==> config.mk <==
export PLATFORM = ihp-sg13g2
export DESIGN_NAME = alu_result_display
export DESIGN_NICKNAME = d
export VERILOG_FILES = /design/src/rtl/alu_result_display.sv
export SDC_FILE = /design/constraint.sdc
export NUM_CORES = 1
export LEC_CHECK = 0
export BUFFER_PORTS_ARGS = -buffer_cell sg13g2_buf_2
export CAP_MARGIN = 20
export CORE_ASPECT_RATIO = 1.1
export CORE_MARGIN = 24
export CORE_UTILIZATION = 50
export CTS_BUF_LIST = sg13g2_buf_8
export CTS_CLUSTER_DIAMETER = 30
export DETAILED_ROUTE_END_ITERATION = 7
export PLACE_DENSITY_LB_ADDON = 0.12
export REMOVE_ABC_BUFFERS = 1
export SLEW_MARGIN = 40
export SYNTH_ARGS = -nofsm -noshare
export SYNTH_HDL_FRONTEND = slang
export SYNTH_SLANG_ARGS = --single-unit
export TNS_END_PERCENT = 10
==> constraint.sdc <==
create_clock -name clk -period 4 [get_ports clk]
set_clock_uncertainty 0.15 [all_clocks]
set_input_delay 0.6 -clock clk [delete_from_list [all_inputs] [get_ports clk]]
set_output_delay 0.6 -clock clk [all_outputs]
set_load 0.02 [all_outputs]
==> src/rtl/alu_result_display.sv <==
// Shows a captured ALU result byte on one 7-segment display: high nibble (dp lit),
// low nibble, then a gap frame with an optional carry glyph, repeating until a new
// value arrives. Define LEAD_ZERO_BLANK_EN to blank a zero high nibble.
module alu_result_display #(
   parameter int unsigned DWELL_CYCLES = 10000000,
   parameter int unsigned GAP_CYCLES   = 2000000,
   parameter int unsigned CNT_W        = 24
) (
   input  logic       clk,
   input  logic       rst_n,
   input  logic [7:0] in_data,
   input  logic       in_carry,
   input  logic       in_valid,
   output logic       in_ready,
   output logic [6:0] seg,
   output logic       dp,
   output logic       frame_done
);

   localparam int unsigned DATA_W = 8;
   localparam int unsigned SEG_W  = 7;
   localparam logic [CNT_W-1:0] DWELL_LAST = CNT_W'(DWELL_CYCLES - 1);
   localparam logic [CNT_W-1:0] GAP_LAST   = CNT_W'(GAP_CYCLES - 1);
   localparam logic [SEG_W-1:0] CARRY_GLYPH = 7'h58;

   typedef enum logic [1:0] {
      IDLE    = 2'd0,
      SHOW_HI = 2'd1,
      SHOW_LO = 2'd2,
      GAP     = 2'd3
   } state_t;

   state_t              state_q, state_d;
   logic [DATA_W-1:0]   data_q, data_d;
   logic                carry_q, carry_d;
   logic [CNT_W-1:0]    cnt_q, cnt_d;
   logic [SEG_W-1:0]    seg_d;
   logic                dp_d;
   logic                frame_done_d;
   logic                accept;
   logic                hi_blank;

   function automatic logic [SEG_W-1:0] hex_glyph(input logic [3:0] nib);
      logic [SEG_W-1:0] g;
      case (nib)
         4'h0: g = 7'h3F;
         4'h1: g = 7'h06;
         4'h2: g = 7'h5B;
         4'h3: g = 7'h4F;
         4'h4: g = 7'h66;
         4'h5: g = 7'h6D;
         4'h6: g = 7'h7D;
         4'h7: g = 7'h07;
         4'h8: g = 7'h7F;
         4'h9: g = 7'h6F;
         4'hA: g = 7'h77;
         4'hB: g = 7'h7C;
         4'hC: g = 7'h39;
         4'hD: g = 7'h5E;
         4'hE: g = 7'h79;
         default: g = 7'h71;
      endcase
      return g;
   endfunction

   assign in_ready = (state_q == IDLE) || (state_q == GAP);
   assign accept   = in_valid & in_ready;

   // Next state, held value, dwell counter, and the output values for the next cycle.
   always_comb begin
      state_d      = state_q;
      data_d       = data_q;
      carry_d      = carry_q;
      cnt_d        = cnt_q;
      seg_d        = '0;
      dp_d         = 1'b0;
      frame_done_d = 1'b0;
      hi_blank     = 1'b0;

      case (state_q)
         SHOW_HI: begin
            if (cnt_q == DWELL_LAST) begin
               cnt_d   = '0;
               state_d = SHOW_LO;
            end else begin
               cnt_d = cnt_q + CNT_W'(1);
            end
         end
         SHOW_LO: begin
            if (cnt_q == DWELL_LAST) begin
               cnt_d   = '0;
               state_d = GAP;
            end else begin
               cnt_d = cnt_q + CNT_W'(1);
            end
         end
         GAP: begin
            if (cnt_q == GAP_LAST) begin
               cnt_d   = '0;
               state_d = SHOW_HI;
            end else begin
               cnt_d = cnt_q + CNT_W'(1);
            end
         end
         default: ;
      endcase

      // A new value overrides every other transition, including the gap terminal count.
      if (accept) begin
         data_d  = in_data;
         carry_d = in_carry;
         cnt_d   = '0;
         state_d = SHOW_HI;
      end

`ifdef LEAD_ZERO_BLANK_EN
      hi_blank = (data_d[7:4] == 4'h0);
`else
      hi_blank = 1'b0;
`endif

      // Outputs are registered, so decode what the next cycle will display.
      case (state_d)
         SHOW_HI: begin
            seg_d = hi_blank ? '0 : hex_glyph(data_d[7:4]);
            dp_d  = 1'b1;
         end
         SHOW_LO: seg_d = hex_glyph(data_d[3:0]);
         GAP: begin
            seg_d        = carry_d ? CARRY_GLYPH : '0;
            frame_done_d = (cnt_d == GAP_LAST);
         end
         default: ;
      endcase
   end

   always_ff @(posedge clk) begin
      if (!rst_n) begin
         state_q    <= IDLE;
         data_q     <= '0;
         carry_q    <= 1'b0;
         cnt_q      <= '0;
         seg        <= '0;
         dp         <= 1'b0;
         frame_done <= 1'b0;
      end else begin
         state_q    <= state_d;
         data_q     <= data_d;
         carry_q    <= carry_d;
         cnt_q      <= cnt_d;
         seg        <= seg_d;
         dp         <= dp_d;
         frame_done <= frame_done_d;
      end
   end

endmodule

==> impl_metrics.toml, run 1 <==
[sta]
clock.fmax_mhz = 457.2
rsz0062_at_grt = "false"
hold_viol = 0
post-route-period-util_pct = 54.68
post-route-min-period_ns = 2.187
slew_headroom_pct = 79.15
worstMarginPinSlew_ns = 0.5227
setup-violations-final = 0
drv_fanout = 0
maxSlewViolCount = 0
fin_setup_tns_ns = 0

[cts]
post-cts-setup-buffers = 0
cts_root_buf = "buf_8"
cts_resized = 0
cts_max_level = 3
cts-hold-fix-buffers = 0
cts.sinks = 44
clock_latency_ns = 0.18
clockBufferDepth = 2
cts_tree = "done"
cts.clk_slew.worst_paths_ns = 0.03
numCtsBuffers = 9

[worst_hold_path]
hold_class = "reg2reg"

[power_and_ir_drop]
clockPowerShare_pct = 28.4
cellPowerDensity_nw_per_um2 = 151.4
power.internal_w = 0.0008247
ir_drop_uv = 1449
combPwrFrac_pct = 11.0
leakage_nw = 362.2
p_sw_share_pct = 19.08
p_seq_share_pct = 60.6
p_switching_w = 0.0001946

[synthesis]
synth_warnings = 1
yosysTopAreaCell = "dfrbpq_1"
ys_seq_area_share_pct = 33.90
synthCells = 452
synth_common_cells = "nor2_1 (47), dfrbpq_1 (44), nand2_1 (37), a21oi_1 (32), nand3_1 (31)"
yosysUniqueCellTypes = 40
synth_area_leaders = "dfrbpq_1 (34%), nor2_1 (5.4%), nand4_1 (5.1%), a21oi_1 (4.6%), nand3_1 (4.4%)"
yosys.area.top_type_share_pct = 33.90
synthFlopType = "dfrbpq_1"
syn_area_per_cell_um2 = 14.07
yosysMostFrequentCell = "nor2_1"
post_synth_instance_area_um2 = 6359
ys_ff_latch = 44

[routing]
drtPass1Iterations = 4
viasPerCell = 6.700
ant_nets = 0
wire_per_inst_um = 25.02
drt-total-wl_um = 12610
drt_iter0_markers = 219
vias = 3377
post-route-drc-count = 0

[die]
fp.dieArea_um2 = 25860
initial_core_util_pct = 52.16
num_rows = 30
tap-cell-count = 0
core_area_um2 = 12190
die_x_um = 155.5
die_h_um = 166.3
ios = 22

[critical_path]
critPathArrivalTime_ns = 2.09
criticalPathCategory = "in2reg"
rrSetupSlack_ns = 1.85
cpMaxStageDelayCell = "mux4_1"
critPathMaxFanout = 8
start_kind = "input pin"
required_ns = 3.91
slowest_delay_ns = 0.27
cp-end-kind = "flop"
path_cells = "buf_2, buf_1, nand2_1, buf_1, mux2_1, buf_1, mux4_1, a221oi_1, nor2_1"
crit_path_frequent_cell = "buf_1"

[layout]
drive_gt1_share_pct = 8.532
syn2layout_area_growth_pct = 5.877
instances_no_fill = 504
fin_nets = 514
diodes = 0

[placement]
dp.cells = 491
port_buffers = 21
routabilityCongestion = 0.5304
hpwl_um = 9879

[global_route]
grt_pass1_vias = 3220
grt_start_max_net_pins = 9
grt_pass1_wl_um = 20220
antenna_found_initial = 0
globalRouteTotalUtil_pct = 6.743
grt-ovfl-total = 0

[run_status]
status = "finished clean"

[flow_run]
cap_violations = 0
==> registers in the layout (all words and copies together), names as in the netlist <==
| register | count |
|---|---|
| carry_q | 1 |
| cnt_q | 24 |
| data_q | 8 |
| dp | 1 |
| frame_done | 1 |
| seg | 7 |
| state_q | 2 |
==> power by group through the flow <==
stage | Combinational (W) | Clock [W] | Sequential, W
final | 0.000112 | 0.000289 | 0.000618
after global routing | 0.000125 | 0.000319 | 0.000619
after CTS | 0.000111 | 0.000302 | 0.000618
after detailed placement | 0.000111 | 0 | 0.000624
after global placement | 0.000110 | 0 | 0.000623
after floorplan | 0.0000704 | 0 | 0.000627
==> path summary, 6_finish.rpt <==
| check | startpoint | to | cells past startpoint |
|---|---|---|---|
| worst max-delay path | in_valid | seg[3] | 9 |
| worst min-delay path | cnt_q[6] | cnt_q[6] | 2 |
| worst max register to register | cnt_q[0] | seg[2] | 7 |
| worst min register to register | cnt_q[6] | cnt_q[6] | 2 |
==> layout make-up <==
cell class	count	area, um2
multi-input cells	348	3611
tie cells	44	319.3
repair buffers	42	342.9
flip-flops and latches	44	2156
fillers	709	5460
clock buffers	9	212.3
clock inverters	4	21.77
inverters	13	70.76
==> critical path, delay by kind of cell <==
kind | cells | cell delay (ns)
mux | 2 | 0.48
buf+inv | 4 | 0.62
compound gates | 1 | 0.15
simple gates | 2 | 0.24
==> layer usage <==
layer / GRT usage (%) / vias to the layer above / wire length [um]
Metal1: - / 1677 / -
Metal2: 17.94 / 1519 / 6471
Metal3: 9.508 / 179 / 4969
Metal4: 0.4484 / 2 / 1154
Metal5: 0 / - / 12
==> layout by cell type, fill, tap and decap left out, types with 13 or more instances in the layout <==
master	count
dfrbpq_1	44
and2_1	13
a21oi_1	32
mux2_1	13
nor2_1	47
nand2_1	37
buf_1	21
o21ai_1	20
nand3_1	31
nand4_1	30
buf_2	21
tiehi	44
inv_1	17
==> per-stage QoR <==
stage	setup WS [ns]	hold WS [ns]	total power [W]	util [%]	instance area, um2
after floorplan	1.695	0.1650	0.0006975	-	6156
after global placement	1.773	0.2002	0.0007329	53.30	6499
after detailed placement	1.657	0.1977	0.0007343	53.30	6499
after CTS	1.857	0.2119	0.001031	55.22	6733
after global routing	1.660	0.2287	0.001063	55.22	6733
final	1.813	0.2102	0.001020	55.22	6733
==> kinds of logic after synthesis <==
kind of cell,after synthesis,share of synthesized area (%)
compound gates,69,10.84
xor+xnor,20,4.565
simple gates,244,36.75
other cells,1,0.1141
mux,15,4.622
buf+inv,59,9.216
flops,44,33.90
Note: power is estimated with default switching activity, not from simulation.
==> run 2: changes to the inputs <==
- ABC_AREA: not set -> 1
- clock period: 4 -> 2.1 ns (I/O delays scaled with it)
==> run 2 against run 1 <==
Compared with the run above: combinational power grew 91%; die area shrank 14%; cell count shrank 0.40%; final area shrank 11%; sequential power grew 89%; non-clock buffer count grew 8; synthesized cell count shrank 10%; largest cell class unchanged; highest routed layer is now Metal4.
==> impl_metrics.toml, run 2 <==
[critical_path]
criticalPathCategory = "reg2reg"
crit_end = "frame_done"
rrSetupSlack_ns = 0.21
cp-startpoint = "cnt_q[0]"
path_cells = "nand2_2, nor2_1, nand3_1, buf_4, nor3_2, buf_1, buf_1, buf_1, buf_1, buf_1, nand3b_1, a21oi_1, nor2_1, nand2_1, nor2_1, nand3_1, nor2b_1"
rr_endpoint = "frame_done"
cpMaxStageDelayCell = "dfrbpq_1"
start_kind = "flop"
cp-end-kind = "flop"
critPathArrivalTime_ns = 1.81
slowest_delay_ns = 0.21
regToRegStartpoint = "cnt_q[0]"
critPathMaxFanout = 8
crit_path_frequent_cell = "buf_1"
required_ns = 2.01
reg2regPathDepth = 17

[cts]
cts.clk_slew.worst_paths_ns = 0.03
post-cts-setup-buffers = 0
cts_root_buf = "buf_8"
cts.sinks = 44
clockBufferDepth = 2
cts_resized = 0
clock_latency_ns = 0.18
cts_tree = "done"
numCtsBuffers = 9
cts_max_level = 3
cts-hold-fix-buffers = 0

[sta]
hold_viol = 0
setup_ws_ns = 0.2060
drv_fanout = 0
fin_setup_tns_ns = 0
clock.fmax_mhz = 528.0
post-route-period-util_pct = 90.19
post-route-min-period_ns = 1.894
setup-violations-final = 0
slew_headroom_pct = 85.53
rsz0062_at_grt = "false"
maxSlewViolCount = 0
worstMarginPinSlew_ns = 0.3628

[die]
ios = 22
tap-cell-count = 0
initial_core_util_pct = 52.06
core_area_um2 = 9798
die_x_um = 144.3
die_h_um = 153.9
fp.dieArea_um2 = 22210
num_rows = 27

[layout]
largest_reg_flops = 24
drive_gt1_share_pct = 10.36
final_common_cell = "nor2_1"
final_area_um2 = 5964
diodes = 0
utilization_pct = 60.87
largest_register = "cnt_q"
mostFrequentLayoutCells = "nor2_1 (88), nand2_1 (77), dfrbpq_1 (44), tiehi (44), inv_1 (41)"
reg_top3 = "cnt_q (24), data_q (8), seg (7)"
fin_nets = 512
syn2layout_area_growth_pct = 16.93

[synthesis]
yosys.area.top_type_share_pct = 42.26
ys_seq_area_share_pct = 42.26
synthFlopType = "dfrbpq_1"
synth_area_leaders = "dfrbpq_1 (42%), nor2_1 (13%), nand2_1 (11%), o21ai_1 (4.8%), a21oi_1 (4.4%)"
ys_ff_latch = 44
yosysMostFrequentCell = "nor2_1"
yosysUniqueCellTypes = 26
synth_warnings = 1
synthCells = 406
syn_area_per_cell_um2 = 12.56
yosysTopAreaCell = "dfrbpq_1"
synth_common_cells = "nor2_1 (88), nand2_1 (77), dfrbpq_1 (44), inv_1 (37), o21ai_1 (27)"
post_synth_instance_area_um2 = 5100

[global_route]
grt_pass1_vias = 2625
grt-ovfl-total = 0
antenna_found_initial = 0
grt_start_max_net_pins = 9
globalRouteTotalUtil_pct = 5.946
grt_pass1_wl_um = 15340

[run_status]
status = "finished clean"

[power_and_ir_drop]
power.internal_w = 0.001560
clockPowerShare_pct = 28.0
leakage_nw = 257.8
combPwrFrac_pct = 11.1
ir_drop_uv = 5138
p_switching_w = 0.0003683
cellPowerDensity_nw_per_um2 = 323.3
p_seq_share_pct = 60.9
p_sw_share_pct = 19.10

[placement]
routabilityCongestion = 0.4620
port_buffers = 21
placed_cell_area_um2 = 5665
preCtsSetupSlack_ns = 0.2337
hpwl_um = 7562

[routing]
viasPerCell = 5.438
drtPass1Iterations = 4
wl_metal2_um = 5299
wire_per_inst_um = 18.79
post-route-drc-count = 0
vias = 2730
dr_wl_metal3_um = 3821
drt-total-wl_um = 9435
ant_nets = 0
drt_iter0_markers = 247
dr_wl_metal4_um = 314

[flow_run]
cap_violations = 0

[worst_hold_path]
hold_class = "reg2reg"
run 2: cell families after synthesis:
family,count (synthesis),share of synthesized area (%)
buffers and inverters,51,6.332
flip-flops,44,42.26
AO/OA/AOI/OAI,58,10.71
other,1,0.1423
XOR/XNOR,5,1.423
AND/OR/NAND/NOR,247,39.13
run 2: critical path, delay by kind of cell (launching register included):
kind	cells	cell delay (ns)
flip-flops	1	0.21
AO/OA/AOI/OAI	1	0.11
AND/OR/NAND/NOR	10	0.80
buffers and inverters	6	0.51
run 2: through the flow:
stage | power (W) | instances | hold WS [ns]
floorplan | 0.001330 | 439 | 0.1604
global placement | 0.001396 | 481 | 0.1760
detailed placement | 0.001397 | 481 | 0.1809
CTS | 0.001939 | 494 | 0.1887
global route | 0.002003 | 502 | 0.2403
finish | 0.001928 | 502 | 0.1850
run 2: final cells by class:
cell class | count | area, um2
Clock inverter | 4 | 21.77
Fill cell | 558 | 3834
Timing Repair Buffer | 50 | 410.1
Inverter | 41 | 230.4
Sequential cell | 44 | 2156
Clock buffer | 9 | 212.3
Multi-Input combinational cell | 310 | 2615
Tie cell | 44 | 319.3
run 2: worst min-delay path by stage:
stage / from / endpoint / depth (start not counted)
after floorplan: cnt_q[17] / cnt_q[17] / 2
after global placement: cnt_q[2] / cnt_q[2] / 2
after detailed placement: cnt_q[2] / cnt_q[2] / 2
after CTS: cnt_q[2] / cnt_q[2] / 2
after global routing: cnt_q[11] / cnt_q[11] / 2
final: cnt_q[2] / cnt_q[2] / 2
run 2: metal layers:
metal	part of all wire (%)	GRT usage (%)
Metal4	3.3	0.1026
Metal3	40	8.698
Metal2	56	15.89
Metal5	0	0
run 2: power by group through the flow:
stage	Clock (W)	Sequential (W)	Combinational [W]
final	0.000539	0.00117	0.000214
after global routing	0.000584	0.00118	0.000243
after CTS	0.000551	0.00117	0.000213
after detailed placement	0	0.00119	0.000212
after global placement	0	0.00119	0.000210
after floorplan	0	0.00119	0.000139
==> run 3: changes to the inputs <==
- CORE_UTILIZATION: 50 -> 55
==> run 3 against run 2 <==
Compared with the run above: wire length fell by 1.7%; combinational power rose by 2%; sequential cell count did not move; register-to-register slack got worse by 0.02 ns.
==> impl_metrics.toml, run 3 (synthesis results as in run 2) <==
[placement]
routabilityCongestion = 0.5017
preCtsSetupSlack_ns = 0.2090
hpwl_um = 7350
port_buffers = 21
placed_cell_area_um2 = 5674

[routing]
ant_nets = 0
drt_iter0_markers = 234
viasPerCell = 5.521
dr_wl_metal3_um = 3712
vias = 2744
drt-total-wl_um = 9271
wire_per_inst_um = 18.65
wl_metal2_um = 5128
drtPass1Iterations = 4
post-route-drc-count = 0
dr_wl_metal4_um = 423

[cts]
cts_root_buf = "buf_8"
cts.clk_slew.worst_paths_ns = 0.03
numCtsBuffers = 9
cts_resized = 0
clockBufferDepth = 2
cts_max_level = 3
cts.sinks = 44
clock_latency_ns = 0.17
cts_tree = "done"

[critical_path]
start_kind = "flop"
critPathMaxFanout = 8
critPathArrivalTime_ns = 1.80
rrSetupSlack_ns = 0.19
criticalPathCategory = "reg2reg"
required_ns = 1.99
cp-end-kind = "flop"

[global_route]
grt_pass1_wl_um = 15370
grt-ovfl-total = 0
antenna_found_initial = 0
grt_start_max_net_pins = 9
grt_pass1_vias = 2649
globalRouteTotalUtil_pct = 6.527

[power_and_ir_drop]
combPwrFrac_pct = 11.3
p_seq_share_pct = 60.7
p_switching_w = 0.0003745
power.internal_w = 0.001562
cellPowerDensity_nw_per_um2 = 326.9
power_w = 0.001936
leakage_nw = 213.6
p_sw_share_pct = 19.34
clockPowerShare_pct = 28.0
ir_drop_uv = 2121

[layout]
largest_reg_flops = 24
multi_input_area_um2 = 2615
largest_register = "cnt_q"
fin_nets = 507
reg_top3 = "cnt_q (24), data_q (8), seg (7)"
fillCellCount = 480
diodes = 0
mostFrequentLayoutCells = "nor2_1 (88), nand2_1 (77), dfrbpq_1 (44), tiehi (44), inv_1 (41)"
drive_gt1_share_pct = 10.46
final_area_um2 = 5922
final_common_cell = "nor2_1"
seqCellArea_um2 = 2156
syn2layout_area_growth_pct = 16.12

[sta]
setup-violations-final = 0
hold-worst-slack_ns = 0.1867
hold_viol = 0
clock.fmax_mhz = 522.7
post-route-min-period_ns = 1.913
slew_headroom_pct = 83.60
setup_ws_ns = 0.1868
post-route-period-util_pct = 91.11
maxSlewViolCount = 0
drv_fanout = 0
worstMarginPinSlew_ns = 0.4112
fin_setup_tns_ns = 0
rsz0062_at_grt = "true"

[die]
ios = 22
num_rows = 26
initial_core_util_pct = 56.60
die_h_um = 149
tap-cell-count = 0
core_area_um2 = 9010
die_x_um = 139.8
fp.dieArea_um2 = 20830

[worst_hold_path]
hold_class = "reg2reg"

[flow_run]
cap_violations = 0

[run_status]
status = "finished clean"
==> run 3: stage by stage <==
step,std cells,util (%)
CTS,495,65.57
finish,497,65.73
global placement,482,62.97
global route,497,65.73
detailed placement,482,62.97
floorplan,439,-
==> run 3: power by group through the flow <==
stage | logic, W | clock network [W] | registers (W)
after floorplan | 0.000139 | 0 | 0.00119
after global placement | 0.000210 | 0 | 0.00119
after detailed placement | 0.000213 | 0 | 0.00119
after CTS | 0.000215 | 0.000557 | 0.00117
after global routing | 0.000247 | 0.000594 | 0.00118
final | 0.000219 | 0.000543 | 0.00117
==> run 3: final cells by class <==
| cell class | count | share of cell area, % |
|---|---|---|
| tie | 44 | 5.392 |
| clock buffer | 9 | 3.585 |
| inverter | 41 | 3.891 |
| multi-input combinational | 310 | 44.15 |
| clock inverter | 4 | 0.3676 |
| timing repair buffer | 45 | 6.219 |
| sequential | 44 | 36.40 |
==> run 3: repair_timing <==
action                     4_1_cts  5_1_grt
setup buffers                    0        2
hold buffers                     0        0
setup endpoints to repair        0        2
==> run 3: worst max-delay path, cell delays in order (launching register included) <==
cell,delay [ns]
dfrbpq_1,0.21
nor2_2,0.12
inv_1,0.07
nand2_2,0.05
nand2_2,0.06
buf_1,0.13
buf_2,0.14
o21ai_1,0.35
buf_2,0.19
nand2_1,0.08
nor2_1,0.06
nor3_1,0.05
nor2_1,0.07
a21oi_1,0.06
==> run 3: worst paths after layout <==
path / cells after the start / endpoint / from
worst max-delay path: 13 / seg[6] / state_q[1]
worst min-delay path: 2 / cnt_q[2] / cnt_q[2]
worst max register to register: 13 / seg[6] / state_q[1]
worst min register to register: 2 / cnt_q[2] / cnt_q[2]
==> run 3: per-layer routing <==
metal / share of wire [%] / GRT usage, %
Metal2: 55 / 18.24
Metal3: 40 / 8.985
Metal4: 4.6 / 0.09027
Metal5: 0.076 / 0
